`src/rtl/draw_arbiter_pkg.sv`:
```
// Shared types and constants for the round-robin draw-engine arbiter.
// Used by draw_arbiter and rr_pick4.
package draw_arbiter_pkg;

  localparam int N_REQ         = 4;
  localparam int WAIT_BUSY_LIM = 4;
  localparam int DEF_CMD_W     = 8;

  typedef enum logic [2:0] {
    ST_IDLE      = 3'd0,
    ST_START     = 3'd1,
    ST_WAIT_BUSY = 3'd2,
    ST_WAIT_IDLE = 3'd3,
    ST_FIN       = 3'd4
  } state_t;

  function automatic logic [1:0] onehot_to_idx(input logic [N_REQ-1:0] oh);
    logic [1:0] idx;
    idx = '0;
    for (int i = 0; i < N_REQ; i++) begin
      if (oh[i]) idx = 2'(i);
    end
    return idx;
  endfunction

endpackage

```
`src/rtl/draw_arbiter_rr_pick4.sv`:
```
// Combinational round-robin pick among four requesters; the search starts
// one past the last served requester and wraps modulo 4.
module rr_pick4
  import draw_arbiter_pkg::*;
(
  input  logic [N_REQ-1:0] i_req,
  input  logic [1:0]       i_last,
  output logic [N_REQ-1:0] o_winner,
  output logic             o_valid
);

  logic [1:0] w_idx;
  logic       w_found;

  always_comb begin
    // NOTE: every variable written here gets a default first, otherwise a
    // path that skips the assignment would infer a latch.
    o_winner = '0;
    w_found  = 1'b0;
    w_idx    = '0;
    for (int k = 1; k <= N_REQ; k++) begin
      w_idx = i_last + 2'(k);
      if (!w_found && i_req[w_idx]) begin
        o_winner[w_idx] = 1'b1;
        w_found         = 1'b1;
      end
    end
    o_valid = |i_req;
  end

endmodule

```
`src/rtl/draw_arbiter.sv`:
```
// Round-robin arbiter granting four requesters access to one draw engine.
// Define DRAW_ARB_TIMEOUT_EN to enable the WAIT_IDLE timeout and TMO_ERR flag.
module draw_arbiter
  import draw_arbiter_pkg::*;
#(
  parameter int CMD_W   = DEF_CMD_W,
  parameter int TMO_CYC = 255
) (
  input  logic                   i_clk,
  input  logic                   i_rst,
  input  logic [N_REQ-1:0]       i_req,
  input  logic [N_REQ*CMD_W-1:0] i_cmd,
  input  logic                   i_eng_idle,
  output logic                   o_eng_start,
  output logic [CMD_W-1:0]       o_eng_cmd,
  output logic [N_REQ-1:0]       o_gnt,
  output logic [N_REQ-1:0]       o_done,
  output logic                   o_busy,
  output logic                   o_tmo_err
);

  // The timeout counter is 8 bits wide, so the limit must fit in it.
  if (TMO_CYC < 1 || TMO_CYC > 256) begin : g_bad_tmo_cyc
    $error("draw_arbiter: TMO_CYC must be in 1..256");
  end

  state_t           r_state;
  state_t           w_next;
  logic [N_REQ-1:0] r_gnt;
  logic [CMD_W-1:0] r_cmd;
  logic [1:0]       r_last;
  logic [1:0]       r_wb_cnt;
  logic [N_REQ-1:0] w_winner;
  logic [1:0]       w_win_idx;
  logic             w_valid;
  logic             w_grant;
  logic             w_wb_expired;
  logic             w_tmo_hit;

  rr_pick4 u_pick (
    .i_req    (i_req),
    .i_last   (r_last),
    .o_winner (w_winner),
    .o_valid  (w_valid)
  );

  assign w_win_idx    = onehot_to_idx(w_winner);
  assign w_grant      = w_valid && i_eng_idle;
  assign w_wb_expired = i_eng_idle && (r_wb_cnt == 2'(WAIT_BUSY_LIM - 1));

`ifdef DRAW_ARB_TIMEOUT_EN
  localparam logic [7:0] TMO_LAST = 8'(TMO_CYC - 1);

  logic [7:0] r_tmo_cnt;
  logic       r_tmo_err;

  assign w_tmo_hit = (r_state == ST_WAIT_IDLE) && !i_eng_idle && (r_tmo_cnt == TMO_LAST);

  // Counter is parked at zero while in WAIT_BUSY so each WAIT_IDLE starts fresh.
  always_ff @(posedge i_clk) begin
    if (i_rst) begin
      r_tmo_cnt <= '0;
      r_tmo_err <= 1'b0;
    end else begin
      if (r_state == ST_WAIT_BUSY)      r_tmo_cnt <= '0;
      else if (r_state == ST_WAIT_IDLE) r_tmo_cnt <= r_tmo_cnt + 8'd1;
      if (w_tmo_hit) r_tmo_err <= 1'b1;
    end
  end

  assign o_tmo_err = r_tmo_err;
`else
  assign w_tmo_hit = 1'b0;
  assign o_tmo_err = 1'b0;
`endif

  always_ff @(posedge i_clk) begin
    // NOTE: sequential state uses non-blocking assignments so every register
    // samples pre-edge values regardless of block ordering.
    if (i_rst) r_state <= ST_IDLE;
    else       r_state <= w_next;
  end

  always_comb begin
    w_next = r_state;
    case (r_state)
      ST_IDLE:      if (w_grant) w_next = ST_START;
      ST_START:     w_next = ST_WAIT_BUSY;
      ST_WAIT_BUSY: begin
        if (!i_eng_idle)       w_next = ST_WAIT_IDLE;
        else if (w_wb_expired) w_next = ST_FIN;
      end
      ST_WAIT_IDLE: if (i_eng_idle || w_tmo_hit) w_next = ST_FIN;
      ST_FIN:       w_next = ST_IDLE;
      default:      w_next = ST_IDLE;
    endcase
  end

  always_comb begin
    o_eng_start = (r_state == ST_START);
    o_busy      = (r_state != ST_IDLE);
    o_done      = (r_state == ST_FIN) ? r_gnt : '0;
    o_gnt       = r_gnt;
    o_eng_cmd   = r_cmd;
  end

  // Grant, command and round-robin pointer; last served moves only on completion.
  always_ff @(posedge i_clk) begin
    if (i_rst) begin
      r_gnt    <= '0;
      r_cmd    <= '0;
      r_last   <= 2'd3;
      r_wb_cnt <= '0;
    end else begin
      case (r_state)
        ST_IDLE: begin
          if (w_grant) begin
            r_gnt <= w_winner;
            r_cmd <= i_cmd[w_win_idx*CMD_W +: CMD_W];
          end
        end
        ST_START:     r_wb_cnt <= '0;
        ST_WAIT_BUSY: if (i_eng_idle) r_wb_cnt <= r_wb_cnt + 2'd1;
        ST_FIN: begin
          r_last <= onehot_to_idx(r_gnt);
          r_gnt  <= '0;
        end
        default: ;
      endcase
    end
  end

endmodule

```
`config.mk`:
```
export PLATFORM = asap7
export DESIGN_NAME = draw_arbiter
export DESIGN_NICKNAME = d
export VERILOG_FILES = /design/src/rtl/draw_arbiter_pkg.sv /design/src/rtl/draw_arbiter_rr_pick4.sv /design/src/rtl/draw_arbiter.sv
export SDC_FILE = /design/constraint.sdc
export NUM_CORES = 1
export LEC_CHECK = 0
export BUFFER_PORTS_ARGS = -buffer_cell BUFx4_ASAP7_75t_R
export CORE_AREA = 1 1 7.4 7.6
export CORNER = TC
export CTS_BUF_LIST = BUFx8_ASAP7_75t_R
export CTS_CLUSTER_SIZE = 8
export DETAILED_ROUTE_END_ITERATION = 7
export DIE_AREA = 0 0 8.4 8.6
export HOLD_SLACK_MARGIN = 6.0
export PLACE_DENSITY = 0.85
export SLEW_MARGIN = 10
export SYNTH_ARGS = -nofsm -noshare
export SYNTH_HDL_FRONTEND = slang
export SYNTH_SLANG_ARGS = --single-unit
```
`constraint.sdc`:
```
# times in ps, capacitances in fF
create_clock -name i_clk -period 510 [get_ports i_clk]
set_input_delay 102 -clock i_clk [delete_from_list [all_inputs] [get_ports i_clk]]
set_output_delay 102 -clock i_clk [all_outputs]
set_load 5 [all_outputs]
```
# Word level (Yosys, flattened, before mapping)
# Cells that the tools add are included.
# word_totals
in_bits	39
regBits	19
output_inout_bits	19
word_cells	90
# classes
n_reduce_logical	21
bitwise_logic	3
eq_ne	9
magnitude_cmp	8
shifts	1
add_sub_neg	4
muxes	39
# ops
op	n
32-bit by 6-bit variable part select with 8-bit output	1
4-bit two-way mux	6
1-bit two-way mux	13
2-bit by 3-bit less-than comparator with 1-bit output (second input constant)	4
3-bit two-way mux	4
4-bit bitwise OR	3
3-bit case mux with 4 select lines	1
2-bit two-way mux	5
1-bit logical AND	9
1-bit binary-select mux with 2-bit select	4
1-bit demux with 2-bit select	4
2-bit by 1-bit greater-or-equal comparator with 1-bit output (second input constant)	4
4-bit case mux with 2 select lines	1
3-bit by 2-bit equality test with 1-bit output (second input constant)	2
2-bit inequality test (second input constant)	3
2-bit AND reduction	3
2-bit by 1-bit adder with 2-bit output (second input constant)	2
2-bit adder (second input constant)	2
2-bit case mux with 2 select lines	1
2-bit nonzero test	2
4-bit OR reduction	1
3-bit by 1-bit equality test with 1-bit output (second input constant)	1
3-bit equality test (second input constant)	1
1-bit zero test	3
5 further kinds	5

# Depth between registers and ports, before layout
# Gate-level depths: netlist of the first run.
# depth
word_depth	17
ltp_mapped	8
depth_no_buf	5

# Cells and area by module
# From an unflattened synthesis of the first run, not the netlist that was laid out.
# hier_totals
cells_unflattened	163
hier_area_um2	19.391
# by_module_without_submodules
mod	seq_area_each_um2	cells_per_inst	instances	area_each_um2
draw_arbiter	5.540	140	1	17.044
rr_pick4	0.000	23	1	2.347

# Worst setup path after synthesis of the first run
# Ideal clock, no wire load.
# synth_path
kind	input port to flip-flop
startpoint	in i_req[2]
endpoint	reg r_cmd[1], in the netlist o_eng_cmd[1]
setup_slack_ps	194.3
path_buffers	2
path_stages	7
t_arrival_ps	295.2
t_required_ps	489.5
setup_time_ps	20.5
path_cell_list	BUFx3 -> OR4x2 -> NAND2x2 -> BUFx12f -> OR2x6 -> OA21x2 -> AND4x2
# synth_between
elab_chain_len	16
word_cells_on_any_way	31
cone_classes	1 x shift; 18 x mux; 3 x bitwise; 9 x reduce/logical
# synth_rtl
item	line	rtl
from (decl)	draw_arbiter.sv:11	input logic [N_REQ-1:0] i_req,
1-bit binary-select mux with 2-bit select	draw_arbiter_rr_pick4.sv:23	if (!w_found && i_req[w_idx]) begin
1-bit two-way mux (implied by the code)	draw_arbiter_rr_pick4.sv:23	
1-bit two-way mux	draw_arbiter_rr_pick4.sv:23	
1-bit zero test	draw_arbiter_rr_pick4.sv:23	
1-bit logical AND	draw_arbiter_rr_pick4.sv:23	
1-bit two-way mux	draw_arbiter_rr_pick4.sv:23	
1-bit zero test	draw_arbiter_rr_pick4.sv:23	
1-bit logical AND	draw_arbiter_rr_pick4.sv:23	
1-bit two-way mux	draw_arbiter_rr_pick4.sv:23	
1-bit zero test	draw_arbiter_rr_pick4.sv:23	
1-bit logical AND	draw_arbiter_rr_pick4.sv:23	
4-bit two-way mux	draw_arbiter_rr_pick4.sv:23	
1-bit two-way mux	draw_arbiter_pkg.sv:21	if (oh[i]) idx = 2'(i);
2-bit two-way mux (2 in a row)	draw_arbiter_pkg.sv:21	
32-bit by 6-bit variable part select with 8-bit output	draw_arbiter.sv:119	r_cmd <= i_cmd[w_win_idx*CMD_W +: CMD_W];
to (signal assigned)	draw_arbiter.sv:119	
to (decl)	draw_arbiter.sv:30	logic [CMD_W-1:0] r_cmd;
# Parallel ways exist; a longest one is shown, timed or not. The select of a mux whose other input is x is not followed.
# A chain may end at the register's enable or synchronous reset.

# Worst setup path in the final report of the first run
# layout_path
startpoint	reg r_state[1]
endpoint	out o_done[3]
# layout_between
elab_chain_len	2
# layout_rtl
item	line	rtl
from (decl)	draw_arbiter.sv:27	state_t r_state;
from (signal assigned)	draw_arbiter.sv:81	else r_state <= w_next;
3-bit equality test	draw_arbiter.sv:102	o_done = (r_state == ST_FIN) ? r_gnt : '0;
4-bit two-way mux	draw_arbiter.sv:102	
to (decl)	draw_arbiter.sv:17	output logic [N_REQ-1:0] o_done,
# Every way passes these cells.

==> results.txt, run 1 <==
outcome: complete, no violations
synthesis-to-layout area growth: 26.2%
Starting Density: 52.6%
clk buf depth: 2
Tcrit/Tclk final: 72.4%
setup bufs post-CTS: 0
Final Core Density: 66.3%
main flop type after synthesis: DFFHQNx1
largest net degree at the start of global routing: 21
Hold WS: 69.3 ps
Mapped Area: 21.7 um2
Synth Area per Inst: 0.120 um2
CTS tree: built
DR DRC count: 0
crit end category: output pin
FMAX: 2710 MHz
port buffer count: 56
Hold Path End: o_eng_cmd[7]
Final Routed Wirelength: 443 um
P_leak: 25.9 nW
Worst Skew: 1.75 ps
syn nets: 220
Placer Congestion: 0.488
M4 Routed Length: 33 um
Mapped Cells: 181
dpl hpwl: 360 um
share of cells above drive strength 1: 48.9%
WS Path Type: reg2out
Ports: 58
Startpoint Class: flip-flop
Resized Gates After CTS: 0
drt pass-1 iters: 4
Reg2Reg Depth: 5
Synth area leaders: DFFHQNx1 (26%), AO21x1 (6.4%), OA211x2 (5.9%)
hold_sp: o_eng_cmd[7]
R2R Setup Slk: 187 ps
clk slew on worst S/H paths: 16 ps
GRT Overall Usage: 8.07%
Die Width: 8.40 um
Slew @ Worst Pin: 102 ps
Final Max Tran Viols: 0
H-tree depth: 1
vias in the first global route: 1,720
drt first-iter violations: 30
Crit Reg-Reg Endpoint: o_eng_cmd[2]
RSZ-0062 raised after global routing: false
share of the synthesized area in the top cell type: 25.5%
max-cap violations: 0
worst endpoint data arrival time: 267 ps
Avg WL per Cell: 1.62 um
top-count cell post-synth: INVx1
area leader, netlist: DFFHQNx1
Power Density: 5000 nW/um2
Hold Violations, Final: 0
ant diodes: 0
via/cell ratio: 6.42
M3 WL post-DR: 217 um
TNS Setup: 0 ps
crit-path max FO: 11
Cell variety after synth: 37
sequential area share after synthesis: 25.5%
Hold Buf Count CTS: 0
total vias in the final route: 1,753
# nets final: 265
Final ANT Viol Nets: 0
# setup viols final: 0
Root Buffer: BUFx8
WL M2: 150 um
wire length of the first global-routing pass: 746 um
hold depth: 2
core area: 41.3 um2
asr flop ratio synth: 0%
Worst R2R Start: r_state[2]
synth warn: 1
HP Class: reg2reg
Commonest cells post-synth: INVx1 (22), DFFHQNx1 (19), AO21x1 (16)
Die Span Y: 8.60 um
Clock Latency Late Sink: 45 ps
# rows: 24
die area: 72.2 um2
Critical Path RT: 408 ps
Synth Register Bits: 19
Worst slew margin: 68.1%
total CTS buffers: 3
Peak VDD IR: 0.00138 V
min cycle time layout: 369 ps
global route total overflow: 0
CTS Sinks: 19
-- state kept, by name, summed over array words and instances (netlist names) --
signal and count:
o_gnt 4, r_state 3, o_eng_cmd 8, r_last 2
r_wb_cnt 2
-- where the power goes --
group / internal, mW / leakage, nW / total (mW) / switching (mW)
sequential: 0.0492 / 4.23 / 0.0529 / 0.00365
clock: 0.0205 / 0.767 / 0.0359 / 0.0153
combinational: 0.0255 / 20.9 / 0.0482 / 0.0227
total: 0.0952 / 25.9 / 0.137 / 0.0417
-- layout by cell type, fill, tap and decap left out, types with 2 or more instances in the layout --
master	n
BUFx4	56
INVx1	22
DFFHQNx1	19
AO21x1	16
AND2x2	13
OA211x2	11
AND3x1	10
AOI21x1	10
OR3x1	9
OA21x2	8
OAI21x1	6
NAND2x1	5
NOR2x1	5
AND4x2	4
OR2x2	3
AND4x1	3
BUFx8	3
OR2x4	2
OR4x2	2
AO221x1	2
OAI22x1	2
AO221x2	2
-- worst max path at each step --
stage	startpoint	endpoint	slack [ps]	cells after the start
3_5_place_dp	i_req[3]	o_eng_cmd[2]	146	6
6_report	r_state[1]	o_done[3]	141	4
2_1_floorplan	i_req[2]	o_eng_cmd[1]	194	7
3_3_place_gp	i_req[3]	o_eng_cmd[2]	147	6
5_1_grt	r_state[1]	o_done[0]	130	4
4_1_cts	r_state[1]	o_done[2]	140	4
-- critical path: stages (launching register included) --
cell,delay [ps]
DFFHQNx1,84
NAND2x1,43
NOR2x1,31
AND2x2,32
BUFx4,30
-- routing by layer --
| layer | up-vias | part of all wire [%] | track usage [%] |
|---|---|---|---|
| M1 | 720 | - | - |
| M2 | 888 | 34 | 16.5 |
| M3 | 101 | 49 | 15.4 |
| M4 | 44 | 7.4 | 2.01 |
| M5 | 0 | 9.7 | 5.55 |
| M6 | 0 | 0 | 0 |
| M7 | - | 0 | 0 |
-- cell type report --
class | count | area, um2
fill | 236 | 13.9
multi-input combinational | 123 | 13.2
timing repair buffer | 56 | 5.72
sequential | 19 | 5.54
tap | 48 | 1.40
inverter | 22 | 0.962
clock buffer | 3 | 0.525
clock inverter | 1 | 0.0583
tie | 1 | 0.0437
-- logic make-up (layout without fill, tap and decap cells) --
| logic type | count (synthesis) | after routing | synth area share, % |
|---|---|---|---|
| flip-flops | 19 | 19 | 25.5 |
| AO/OA/AOI/OAI | 62 | 62 | 33.4 |
| AND/OR/NAND/NOR | 61 | 61 | 27.1 |
| other | 1 | 1 | 0.201 |
| buffers and inverters | 38 | 82 | 13.7 |
-- metrics by stage --
step | setup slack, ps | instance area [um2] | total power, mW | cells
2_1_floorplan | 194 | 21.7 | 0.0918 | 181
3_3_place_gp | 147 | 26.8 | 0.102 | 269
3_5_place_dp | 146 | 26.8 | 0.103 | 269
4_1_cts | 140 | 27.4 | 0.137 | 273
5_1_grt | 130 | 27.4 | 0.141 | 273
6_report | 141 | 27.4 | 0.137 | 273
(Power assumes the default switching activity.)
==> run 2, diff against run 1 <==
--- a/config.mk
+++ b/config.mk
@@ -5,15 +5,16 @@
 export SDC_FILE = /design/constraint.sdc
 export NUM_CORES = 1
 export LEC_CHECK = 0
+export ABC_AREA = 1
 export BUFFER_PORTS_ARGS = -buffer_cell BUFx4_ASAP7_75t_R
-export CORE_AREA = 1 1 7.4 7.6
+export CORE_AREA = 1 1 8.7 8.9
 export CORNER = TC
 export CTS_BUF_LIST = BUFx8_ASAP7_75t_R
 export CTS_CLUSTER_SIZE = 8
 export DETAILED_ROUTE_END_ITERATION = 7
-export DIE_AREA = 0 0 8.4 8.6
+export DIE_AREA = 0 0 9.7 9.9
 export HOLD_SLACK_MARGIN = 6.0
-export PLACE_DENSITY = 0.85
+export PLACE_DENSITY = 0.81
 export SLEW_MARGIN = 10
 export SYNTH_ARGS = -nofsm -noshare
 export SYNTH_HDL_FRONTEND = slang
==> constraint.sdc (replaced) <==
# times in ps, capacitances in fF
create_clock -name i_clk -period 370 [get_ports i_clk]
set_input_delay 74 -clock i_clk [delete_from_list [all_inputs] [get_ports i_clk]]
set_output_delay 74 -clock i_clk [all_outputs]
set_load 5 [all_outputs]
==> run 2 against run 1 <==
Clock skew shrank 0.33 ps. Clock-buffer cell count unchanged. Largest cell class unchanged. Critical path type is now reg2reg. Utilization is 1.3 points higher. Sequential share of layout area down 6.1 points. Via count up 39%. Synthesized cell count rose by 55%. Wire length up 35%. Die area is 33% higher. Non-clock buffer count grew 12. Register-to-register slack lost 170 ps. Synthesized area is 45% higher. Setup slack got worse by 120 ps.
==> results.txt, run 2 <==
# nets final: 382 (+44%)
top-count cell post-synth: INVx1
Final Max Tran Viols: 0 (unchanged)
port buffer count: 56 (unchanged)
Mapped Area: 31.5 um2 (+45%)
TNS Setup: 0 ps (unchanged)
Final Core Density: 67.6% (+1.3 points)
Synth Register Bits: 19 (unchanged)
Hold Buf Count CTS: 0 (unchanged)
RSZ-0062 raised after global routing: false
largest net degree at the start of global routing: 19 (-9.5%)
Synth Area per Inst: 0.112 um2 (-6.5%)
die area: 96.0 um2 (+33%)
Cell variety after synth: 34 (-8.1%)
syn nets: 320 (+45%)
WS Path Type: reg2reg
asr flop ratio synth: 0% (unchanged)
synth warn: 1 (unchanged)
Final Routed Wirelength: 600 um (+35%)
total CTS buffers: 3 (unchanged)
worst endpoint data arrival time: 386 ps (+119 ps)
dpl cell area: 38.6 um2 (+44%)
dpl hpwl: 519 um (+44%)
share of the synthesized area in the top cell type: 17.6% (-7.9 points)
Mapped Cells: 281 (+55%)
clk buf depth: 2 (unchanged)
outcome: complete, no violations
Commonest cells post-synth: INVx1 (62), AOI21x1 (40), NOR2x1 (33)
global route total overflow: 0 (unchanged)
H-tree depth: 1 (unchanged)
wire length of the first global-routing pass: 1020 um (+36%)
Synth area leaders: DFFHQNx1 (18%), AOI21x1 (15%), NOR2x1 (9.2%)
Largest register FFs: 8 (unchanged)
Reg area: 5.54 um2 (unchanged)
FMAX: 2830 MHz
HP Class: in2reg
Root Buffer: BUFx8
CTS tree: built
vias in the first global route: 2,355 (+37%)
commonest non-fill, non-tap cell in the layout: INVx1
min cycle time layout: 353 ps
Hold WS: 56.8 ps (-12.5 ps)
Final Total Pwr: 479 uW (+250%)
Startpoint Class: flip-flop
Worst Skew: 1.41 ps (-0.331 ps)
via/cell ratio: 6.11 (-4.9%)
max-cap violations: 0 (unchanged)
Peak VDD IR: 0.00367 V (+170%)
Clock Latency Late Sink: 44 ps (about the same)
setup bufs post-CTS: 0 (unchanged)
Worst slew margin: 77.9% (+9.8 points)
share of cells above drive strength 1: 29.5% (-19 points)
Critical Path RT: 403 ps (-5 ps)
Starting Density: 54.4% (+1.8 points)
Ports: 58 (unchanged)
Tcrit/Tclk final: 95.5%
ant diodes: 0 (unchanged)
Power Density: 12,200 nW/um2 (+140%)
core area: 58.0 um2 (+40%)
CTS Sinks: 19 (unchanged)
drt pass-1 iters: 3 (-1)
Place WS: 8.70 ps (-137 ps)
Resized Gates After CTS: 0 (unchanged)
DR DRC count: 0 (unchanged)
P_leak: 33.9 nW (+31%)
Die Span Y: 9.90 um (+15%)
GRT Overall Usage: 8.00% (-0.069 points)
# setup viols final: 0 (unchanged)
total vias in the final route: 2,431 (+39%)
Final ANT Viol Nets: 0 (unchanged)
dpl cells: 394 (+46%)
# rows: 28 (+17%)
most frequent cells in the layout: INVx1 (63), BUFx4 (56), AOI21x1 (40)
crit-path max FO: 18 (+7)
sequential area share after synthesis: 17.6% (-7.9 points)
crit end category: flip-flop
fill cell count: 325 (+38%)
Avg WL per Cell: 1.51 um (-7.1%)
fin cells: 398 (+46%)
final setup margin: 16.8 ps (-124 ps)
drt first-iter violations: 59 (+97%)
main flop type after synthesis: DFFHQNx1
Placer Congestion: 0.555 (+14%)
multi-input combinational cell area: 21.4 um2 (+63%)
final instance area: 39.2 um2 (+43%)
area leader, netlist: DFFHQNx1
Hold Violations, Final: 0 (unchanged)
synthesis-to-layout area growth: 24.4%
clk slew on worst S/H paths: 14 ps (about the same)
Die Width: 9.70 um (+15%)
Slew @ Worst Pin: 70.6 ps (-31.3 ps)
run 2: power breakdown:
| group | leakage (nW) | switching (mW) | internal (mW) |
|---|---|---|---|
| Clock | 0.742 | 0.0197 | 0.0281 |
| Sequential | 4.23 | 0.0109 | 0.0910 |
| Combinational | 28.9 | 0.203 | 0.126 |
| Total | 33.9 | 0.234 | 0.245 |
run 2: cell type report:
| class | count | area share [%] |
|---|---|---|
| multi-input cells | 186 | 54.7 |
| inverters | 64 | 7.25 |
| clock buffers | 3 | 1.34 |
| flip-flops and latches | 19 | 14.1 |
| clock inverters | 1 | 0.112 |
| tie cells | 1 | 0.112 |
| repair buffers | 68 | 18.2 |
| well taps | 56 | 4.17 |
run 2: path summary, 6_finish.rpt:
| kind | end | depth (start not counted) | start | slack, ps |
|---|---|---|---|---|
| hold reg to reg | r_wb_cnt[1] | 1 | r_wb_cnt[1] | 58 |
| setup reg to reg | o_eng_cmd[4] | 13 | r_last[0] | 17 |
| setup / recovery | o_eng_cmd[4] | 13 | r_last[0] | 17 |
| hold / removal | r_state[1] | 2 | i_rst | 57 |
run 2: per-layer routing:
| layer | global-route usage [%] | part of all wire (%) | vias to the layer above | wire, um |
|---|---|---|---|---|
| M7 | 0 | 0 | - | 0 |
| M6 | 0 | 0 | 0 | 0 |
| M4 | 1.28 | 7.3 | 42 | 44 |
| M3 | 15.4 | 47 | 146 | 279 |
| M5 | 4.09 | 7.5 | 0 | 45 |
| M2 | 18.2 | 38 | 1235 | 229 |
| M1 | - | - | 1008 | - |
run 2: cell families (layout without fill, tap and decap cells):
| group | Yosys count | in the layout | synth area share, % |
|---|---|---|---|
| flops | 19 | 19 | 17.6 |
| other cells | 1 | 1 | 0.139 |
| buf+inv | 75 | 136 | 14.2 |
| xor+xnor | 2 | 2 | 1.06 |
| compound gates | 80 | 80 | 28.9 |
| simple gates | 104 | 104 | 38.1 |
run 2: worst max-delay path, stage by stage (launching register included):
cell	delay, ps
DFFHQNx1	54
BUFx6f	31
XOR2x1	43
OAI21x1	23
NAND2x2	22
NOR2x2	24
NAND3x1	21
NAND2x1	13
NOR2x1	21
NAND2x2	15
BUFx6f	25
NOR2x1	14
AOI21x1	12
AOI21x1	14
==> run 3, diff against run 2 <==
--- a/config.mk
+++ b/config.mk
@@ -14,7 +14,9 @@
 export DETAILED_ROUTE_END_ITERATION = 7
 export DIE_AREA = 0 0 9.7 9.9
 export HOLD_SLACK_MARGIN = 6.0
-export PLACE_DENSITY = 0.81
+export PLACE_DENSITY = 0.77
+export REMOVE_ABC_BUFFERS = 1
+export SKIP_LAST_GASP = 1
 export SLEW_MARGIN = 10
 export SYNTH_ARGS = -nofsm -noshare
 export SYNTH_HDL_FRONTEND = slang
==> run 3 against run 2 <==
Clock skew increased by 0.32 ps. Combinational power about the same. Largest cell class unchanged. Non-clock buffer count increased by 4. Final cell count increased by 1.0%. Global-route usage about the same. Register-to-register slack got worse by 2 ps. Clock-buffer cell count unchanged. Cell area increased by 1.3%. Setup slack got worse by 2.2 ps. Wire length increased by 0.17%. Total power increased by 1.8%. Maximum frequency decreased by 0.61%.
==> results.txt, run 3 (synthesis results as in run 2) <==
outcome: complete, no violations
min cycle time layout: 355 ps (+2.16 ps)
Largest register FFs: 8 (unchanged)
critical path's slowest cell: DFFHQNx1
Place WS: 6.46 ps (-2.23 ps)
final instance area: 39.7 um2 (+1.3%)
total vias in the final route: 2,409 (-0.90%)
Startpoint Class: flip-flop
max-cap violations: 0 (unchanged)
FMAX: 2810 MHz (-0.61%)
# nets final: 386 (+1.0%)
largest net degree at the start of global routing: 19 (unchanged)
Worst slew margin: 76.2% (-1.7 points)
Final Max Tran Viols: 0 (unchanged)
TNS Setup: 0 ps (unchanged)
HP Class: reg2reg
CTS tree: built
# rows: 28 (unchanged)
total CTS buffers: 3 (unchanged)
Peak VDD IR: 0.00331 V (-9.9%)
Reg2Reg Depth: 11 (-2)
Final Core Density: 68.5% (+0.88 points)
dpl cells: 396 (+0.51%)
Crit Reg-Reg Endpoint: o_eng_cmd[7]
# setup viols final: 0 (unchanged)
WS Path Type: reg2reg
clk slew on worst S/H paths: 17 ps (+2 ps)
crit-path max FO: 18 (unchanged)
DR DRC count: 0 (unchanged)
wire length of the first global-routing pass: 1030 um (+0.88%)
Ports: 58 (unchanged)
fin cells: 402 (+1.0%)
Slew @ Worst Pin: 76.1 ps (+5.44 ps)
setup bufs post-CTS: 0 (unchanged)
Final ANT Viol Nets: 0 (unchanged)
most frequent cells in the layout: INVx1 (62), BUFx4 (56), AOI21x1 (40)
dpl hpwl: 499 um (-3.8%)
Crit path largest cell delay: 54 ps (about the same)
global route total overflow: 0 (unchanged)
commonest non-fill, non-tap cell in the layout: INVx1
uppermost layer routed: M5
hold depth: 1 (-1)
Starting Density: 54.4% (unchanged)
P_leak: 34.9 nW (+3.0%)
Clock Latency Late Sink: 46 ps (about the same)
via/cell ratio: 5.99 (-1.9%)
WL M2: 238 um (+3.9%)
Die Span Y: 9.90 um (unchanged)
Worst R2R Start: r_last[0]
Hold Violations, Final: 0 (unchanged)
final setup margin: 14.7 ps (-2.16 ps)
Resized Gates After CTS: 0 (unchanged)
H-tree depth: 1 (unchanged)
R2R Setup Slk: 15 ps (-2 ps)
M3 WL post-DR: 285 um (+2.2%)
Worst Skew: 1.74 ps (+0.321 ps)
Root Buffer: BUFx8
hold_sp: r_wb_cnt[1]
crit-path cells: BUFx6f > XOR2x1 > NOR2x1 > OAI21x1 > NOR3x2 > NOR3x2 > NAND2x2 > BUFx6f > NOR2x1 > AOI21x1 > AOI21x1
Power Density: 12,300 nW/um2 (+0.51%)
drt pass-1 iters: 2 (-1)
GRT Overall Usage: 8.03% (+0.028 points)
Hold Buf Count CTS: 0 (unchanged)
worst endpoint data arrival time: 389 ps (+3 ps)
M4 Routed Length: 38 um (-14%)
die area: 96.0 um2 (unchanged)
synthesis-to-layout area growth: 26.0%
ant diodes: 0 (unchanged)
CTS Sinks: 19 (unchanged)
Final Routed Wirelength: 601 um (+0.17%)
Avg WL per Cell: 1.50 um (-0.83%)
Placer Congestion: 0.540 (-2.8%)
dpl cell area: 38.9 um2 (+0.76%)
core area: 58.0 um2 (unchanged)
drt first-iter violations: 34 (-42%)
Die Width: 9.70 um (unchanged)
Tcrit/Tclk final: 96.0% (+0.58 points)
crit end category: flip-flop
Hold Path End: r_wb_cnt[1]
port buffer count: 56 (unchanged)
clk buf depth: 2 (unchanged)
vias in the first global route: 2,444 (+3.8%)
Critical Path RT: 404 ps (about the same)
share of cells above drive strength 1: 30.6% (+1.1 points)
run 3: cell count changes in the layout (fill, tap and decap cells not counted), sizes merged:
cell | before | now
BUF | 71 | 75
run 3: final cells by class:
cell class	instances	area [um2]
clock buffer	3	0.525
inverter	64	2.84
multi-input combinational	186	21.4
clock inverter	1	0.0875
timing repair buffer	72	7.58
fill	334	18.3
tap	56	1.63
tie	1	0.0437
sequential	19	5.54
run 3: where the power goes:
group | switching (mW) | internal [mW]
clock network | 0.0237 | 0.0290
logic | 0.202 | 0.131
registers | 0.0114 | 0.0908
run 3: worst max-delay path by stage:
| stage | startpoint | endpoint | slack [ps] | depth (start not counted) |
|---|---|---|---|---|
| CTS | r_last[0] | o_eng_cmd[2] | 16 | 11 |
| finish | r_last[0] | o_eng_cmd[7] | 15 | 11 |
| detailed placement | i_req[0] | o_eng_cmd[6] | 6 | 15 |
| global route | r_last[0] | o_eng_cmd[2] | -0.5 | 11 |
| global placement | i_req[0] | o_eng_cmd[1] | 11 | 15 |
| floorplan | r_last[0] | o_eng_cmd[0] | -94 | 9 |
run 3: layer usage:
metal | vias up | global-route usage [%]
M2 | 1237 | 17.8
M6 | 0 | 0
M1 | 1014 | -
M4 | 41 | 1.41
M3 | 117 | 16.2
M5 | 0 | 3.61
M7 | - | 0
run 3: critical path: cells and delay by family, from the launching register on:
kind                   cells  cell delay, ps
XOR/XNOR                   1              42
AND/OR/NAND/NOR            5             116
AO/OA/AOI/OAI              3              65
buffers and inverters      2              56
flip-flops                 1              54
run 3: per-stage QoR:
| stage | total power, mW | hold WS (ps) |
|---|---|---|
| 2_1_floorplan | 0.353 | 54.4 |
| 3_3_place_gp | 0.435 | 57.6 |
| 3_5_place_dp | 0.437 | 57.2 |
| 4_1_cts | 0.488 | 57.3 |
| 5_1_grt | 0.506 | 58.5 |
| 6_report | 0.488 | 57.9 |
